File: src/rtl/branch_predict_unit.sv
`default_nettype none
// ============================================================================
// branch_predict_unit : direct-mapped BHT/BTB lookup (IF) and branch resolution (EX)
// Revision: 1.0
// ============================================================================
module branch_predict_unit #(
  parameter int INDEX_W = 4,
  parameter int TAG_W   = 8,
  parameter int CNT_W   = 32
) (
  input  logic              clk,
  input  logic              rstn,
  input  logic [63:0]       if_pc,
  output logic              pred_taken,
  output logic [63:0]       pred_target,
  input  logic              ex_valid,
  input  logic [63:0]       ex_pc,
  input  logic [3:0]        ex_br_taken,
  input  logic [63:0]       ex_target,
  input  logic              ex_pred_taken,
  input  logic [63:0]       ex_pred_target,
  output logic              mispredict,
  output logic [63:0]       redirect_pc,
  output logic [CNT_W-1:0]  br_count,
  output logic [CNT_W-1:0]  mispred_count
);

  localparam int ENTRIES = 1 << INDEX_W;

  logic [ENTRIES-1:0] valid_q, valid_d;
  logic [TAG_W-1:0]   tag_q    [ENTRIES];
  logic [TAG_W-1:0]   tag_d    [ENTRIES];
  logic [63:0]        target_q [ENTRIES];
  logic [63:0]        target_d [ENTRIES];
  logic [1:0]         ctr_q    [ENTRIES];
  logic [1:0]         ctr_d    [ENTRIES];
  logic [CNT_W-1:0]   br_count_q, br_count_d;
  logic [CNT_W-1:0]   mispred_count_q, mispred_count_d;

  logic [INDEX_W-1:0] if_idx, ex_idx;
  logic [TAG_W-1:0]   if_tag, ex_tag;
  logic               if_hit, ex_hit;
  logic               is_br, act;
  logic [2:0]         ex_op;

  assign if_idx = if_pc[INDEX_W+1:2];
  assign if_tag = if_pc[INDEX_W+TAG_W+1:INDEX_W+2];
  assign ex_idx = ex_pc[INDEX_W+1:2];
  assign ex_tag = ex_pc[INDEX_W+TAG_W+1:INDEX_W+2];

  // Lookup sees only pre-edge table contents; no same-cycle bypass.
  assign if_hit      = valid_q[if_idx] && (tag_q[if_idx] == if_tag);
  assign pred_taken  = if_hit && ctr_q[if_idx][1];
  assign pred_target = pred_taken ? target_q[if_idx] : (if_pc + 64'd4);

  assign ex_op  = ex_br_taken[2:0];
  assign is_br  = ex_valid && (ex_op != 3'd0) && (ex_op != 3'd7);
  assign act    = ex_br_taken[3] && is_br;
  assign ex_hit = valid_q[ex_idx] && (tag_q[ex_idx] == ex_tag);

  // A stale taken prediction on a non-branch is flushed by the decoder, not here.
  assign mispredict  = is_br && ((act != ex_pred_taken) ||
                                 (act && ex_pred_taken && (ex_target != ex_pred_target)));
  assign redirect_pc = act ? ex_target : (ex_pc + 64'd4);

  assign br_count      = br_count_q;
  assign mispred_count = mispred_count_q;

  always_comb begin
    valid_d         = valid_q;
    tag_d           = tag_q;
    target_d        = target_q;
    ctr_d           = ctr_q;
    br_count_d      = br_count_q;
    mispred_count_d = mispred_count_q;
    if (is_br) begin
      if (ex_hit) begin
        if (act) begin
          target_d[ex_idx] = ex_target;
          if (ctr_q[ex_idx] != 2'b11) ctr_d[ex_idx] = ctr_q[ex_idx] + 2'b01;
        end else if (ctr_q[ex_idx] != 2'b00) begin
          ctr_d[ex_idx] = ctr_q[ex_idx] - 2'b01;
        end
      end else if (act) begin
        valid_d[ex_idx]  = 1'b1;
        tag_d[ex_idx]    = ex_tag;
        target_d[ex_idx] = ex_target;
        ctr_d[ex_idx]    = 2'b10;
      end
      if (br_count_q != {CNT_W{1'b1}}) br_count_d = br_count_q + 1'b1;
      if (mispredict && (mispred_count_q != {CNT_W{1'b1}}))
        mispred_count_d = mispred_count_q + 1'b1;
    end
  end

  always_ff @(posedge clk or negedge rstn) begin
    if (!rstn) begin
      valid_q         <= '0;
      br_count_q      <= '0;
      mispred_count_q <= '0;
      for (int i = 0; i < ENTRIES; i++) begin
        tag_q[i]    <= '0;
        target_q[i] <= '0;
        ctr_q[i]    <= 2'b01;
      end
    end else begin
      valid_q         <= valid_d;
      tag_q           <= tag_d;
      target_q        <= target_d;
      ctr_q           <= ctr_d;
      br_count_q      <= br_count_d;
      mispred_count_q <= mispred_count_d;
    end
  end

  // PC bits outside index/tag and the byte offset do not participate.
  logic unused_pc_bits;
  assign unused_pc_bits = ^{if_pc[63:INDEX_W+TAG_W+2], if_pc[1:0],
                            ex_pc[63:INDEX_W+TAG_W+2], ex_pc[1:0]};

endmodule
`default_nettype wire

File: config.mk
export PLATFORM = asap7
export DESIGN_NAME = branch_predict_unit
export DESIGN_NICKNAME = d
export VERILOG_FILES = /design/src/rtl/branch_predict_unit.sv
export SDC_FILE = /design/constraint.sdc
export NUM_CORES = 2
export LEC_CHECK = 0
export BUFFER_PORTS_ARGS = -buffer_cell BUFx2_ASAP7_75t_R
export CAP_MARGIN = 20
export CORE_UTILIZATION = 59
export CORNER = BC
export DETAILED_ROUTE_END_ITERATION = 10
export PLACE_DENSITY = 0.79
export SLEW_MARGIN = 0
export SYNTH_ARGS = -nofsm -noshare
export SYNTH_HDL_FRONTEND = slang
export SYNTH_SLANG_ARGS = --single-unit
File: constraint.sdc
# times in ps, capacitances in fF
create_clock -name clk -period 670 [get_ports clk]
set_input_delay 100.5 -clock clk [delete_from_list [all_inputs] [get_ports clk]]
set_output_delay 100.5 -clock clk [all_outputs]
set_load 2 [all_outputs]
==> impl_metrics.json <==
{
  "num_vias": 78211,
  "clock-sinks": 1264,
  "ff2ff_setup_slack_ps": 205,
  "cts_tree": "built",
  "n_fill_cell": 8704,
  "grt_max_degree": 118,
  "cp_max_fo": 107,
  "grt.m3_usage": 0.3550,
  "ys_ff_latch": 1264,
  "max_stage_delay_ps": 76,
  "die_area_mm2": 0.001930,
  "cts_setup_buffers": 0,
  "antenna_cells": 0,
  "period_needed_ps": 667.2,
  "synth.distinct_cells": 44,
  "fin_worst_skew_ps": 9.007,
  "hold_path.class": "input port to async pin",
  "ctsRootBufferMaster": "BUFx8",
  "hpwlAfterDp_mm": 19.35,
  "syn_to_final_growth_pct": 9.120,
  "coreArea_mm2": 0.001754,
  "fin_crit_sh": 0.9959,
  "crit_cells": 12,
  "rsz0062_at_grt": "no",
  "cts.path.max_buffers": 3,
  "worst_pin_slew_ps": 356.1,
  "start_kind": "input port",
  "path_class": "input port to output pin",
  "maxCapViolations": 0,
  "reg2reg_to": "tag_q[59]$_DFFE_PN0P_",
  "crit_arrival_ps": 567,
  "power.density_mw_per_mm2": 7680,
  "grt_pass1_vias": 67512,
  "vias_per_cell": 8.924,
  "use_m4": 0.08358,
  "syn_area_mm2": 0.001037,
  "grt_pass1_wl_mm": 42.68,
  "seq_area_um2": 479.2,
  "required_ps": 570,
  "status": "finished with violations",
  "cp_top_family": "buffers and inverters",
  "yosysSeqAreaShare": 0.4619,
  "die_h_um": 43.93,
  "maxSlewHeadroom": -0.1128,
  "clk_latency_ps": 86,
  "io_buffers": 457,
  "crit_chain": "BUFx8 > BUFx3 > BUFx6f > BUFx3 > AND2x2 > AO21x1 > OA222x2 > AND2x2 > AO211x2 > OA211x2 > AOI21x1 > BUFx2",
  "post_cts_resized": 0,
  "nets": 8592,
  "drive_gt1_frac": 0.2406,
  "violations": "max-slew violations",
  "ios": 458,
  "place.gp.congestion": 0.6396,
  "final_core_util": 0.6455,
  "gr-total-overflow": 0,
  "busiest_layer": "M2",
  "avgSynthCellArea_um2": 0.1461,
  "maxSlewViolCount": 59,
  "post_drt_wl_per_cell_um": 3.400,
  "ff2ff_path_depth": 10,
  "setup_viol": 0,
  "synth-warning-count": 1,
  "leakagePower_nw": 558.8,
  "final_cell_mix": "1512 x AO21x1, 1264 x DFFASRHQNx1, 1264 x TIEHIx1",
  "max_freq_ghz": 1.499,
  "postCtsHoldBufs": 0,
  "initial_utilization": 0.5915,
  "crit_slowest_cell": "BUFx3",
  "cts.clk_slew.worst_paths_ps": 13,
  "cts-buffers-inserted": 66,
  "ir_worst_vdd_mv": 3.834,
  "synth_async_sr_flop_share": 1.000,
  "ant_nets": 0,
  "crit_path_end": "pred_target[63]",
  "final_common_cell": "AO21x1",
  "critPathLaunch": "if_pc[3]",
  "setup_tns_ps": 0,
  "grt_usage": 0.1782,
  "syn_inst": 7100,
  "cts.htree.levels": 3,
  "cp.buffers_inverters": 5,
  "drc": 0,
  "wl_mm": 29.80,
  "timing.final.hold_violations": 0,
  "synth_flop_cell": "DFFASRHQNx1",
  "grt_use_m2": 0.4061,
  "rows": 155,
  "dr.pass1.iters": 6,
  "r2r-start": "tag_q[38]$_DFFE_PN0P_",
  "end_kind": "output pin",
  "die_x_um": 43.93,
  "multiInputGateArea_um2": 496.9,
  "drtIter0Drc": 2851
}
==> worst reg2reg max path, delay by kind of cell, from the launching register on <==
kind                   cells  stage delay [ps]
DFF                        1               56
buffers and inverters      1               39
and+or+nand+nor            5              246
AOI/OAI and AO/OA          4              106
==> area by class of cell <==
class	instances	share of cell area
Sequential cell	1264	0.4233
Clock inverter	18	0.002035
Tie cell	1264	0.04884
Inverter	263	0.01025
Clock buffer	98	0.02259
Tap cell	388	0.009995
Timing Repair Buffer	598	0.04401
Multi-Input combinational cell	4871	0.4390
==> power breakdown <==
part / internal (mW) / leakage (nW) / switching (mW)
Sequential: 3.54 / 153 / 0.543
Combinational: 1.39 / 379 / 1.10
Clock: 1.09 / 26.8 / 1.03
Total: 6.02 / 559 / 2.67
==> cell usage after synthesis, types with 8 or more instances <==
cell | count | area [µm²]
BUFx2 | 682 | 49.72
AND2x2 | 354 | 30.97
OR5x1 | 18 | 2.100
OAI22x1 | 21 | 3.062
INVx1 | 263 | 11.50
AND4x1 | 46 | 4.695
BUFx3 | 10 | 0.8748
OA22x2 | 92 | 13.41
AO31x2 | 32 | 7.465
AND3x1 | 300 | 26.24
OA21x2 | 113 | 11.53
AND5x2 | 8 | 2.333
NAND3x1 | 26 | 4.170
AO211x2 | 14 | 3.266
AO221x1 | 37 | 5.395
OA211x2 | 236 | 27.53
AO22x1 | 11 | 1.443
XNOR2x2 | 111 | 17.80
AOI211x1 | 29 | 5.074
AO21x1 | 1512 | 132.3
NOR2x1 | 1068 | 93.43
DFFASRHQNx1 | 1264 | 479.2
NAND2x1 | 221 | 19.33
OR3x1 | 103 | 9.010
AOI21x1 | 91 | 10.61
OR2x2 | 32 | 2.799
NAND2x2 | 8 | 1.166
XOR2x2 | 99 | 15.88
OA33x2 | 15 | 2.187
OAI21x1 | 34 | 3.966
OA222x2 | 152 | 26.59
OR4x1 | 39 | 3.980
AND5x1 | 25 | 2.916
==> routing by layer <==
layer / share of wire / routed length [µm]
M2: 0.28 / 8383
M5: 0.034 / 1007
M3: 0.48 / 14270
M7: 0.00017 / 5
M6: 0.00060 / 18
M4: 0.21 / 6111
==> cells by family after synthesis <==
| logic type | synth area share |
|---|---|
| and+or+nand+nor | 0.1968 |
| other | 0.00004217 |
| buffers and inverters | 0.06116 |
| AOI/OAI and AO/OA | 0.2470 |
| DFF | 0.4619 |
| xor gates and xnor gates | 0.03314 |
==> worst min-delay path by stage <==
stage,to,cells after the start,start
detailed placement,br_count[31]$_DFFE_PN0P_,1,br_count[31]$_DFFE_PN0P_
global route,br_count[19]$_DFFE_PN0P_,1,rstn
global placement,br_count[31]$_DFFE_PN0P_,1,br_count[31]$_DFFE_PN0P_
finish,br_count[20]$_DFFE_PN0P_,1,rstn
floorplan,mispred_count[31]$_DFFE_PN0P_,1,mispred_count[31]$_DFFE_PN0P_
CTS,br_count[20]$_DFFE_PN0P_,1,rstn
==> per-stage QoR <==
step	total power [mW]	hold slack (ps)	instances	setup slack, ps	area, µm²
2_1_floorplan	6.149	37.75	8363	171.7	1093
3_3_place_gp	6.526	39.23	8646	60.74	1103
3_5_place_dp	6.565	39.58	8646	56.56	1103
4_1_cts	8.634	8.438	8762	55.25	1131
5_1_grt	8.866	14.69	8764	8.305	1132
6_report	8.693	18.88	8764	2.780	1132
==> flip-flops by register name (all words and copies together), names as in the netlist <==
name / cells
mispred_count: 32
ctr_q: 32
tag_q: 128
br_count: 32
target_q: 1024
valid_q: 16
Power figures use the tool's default switching activity.
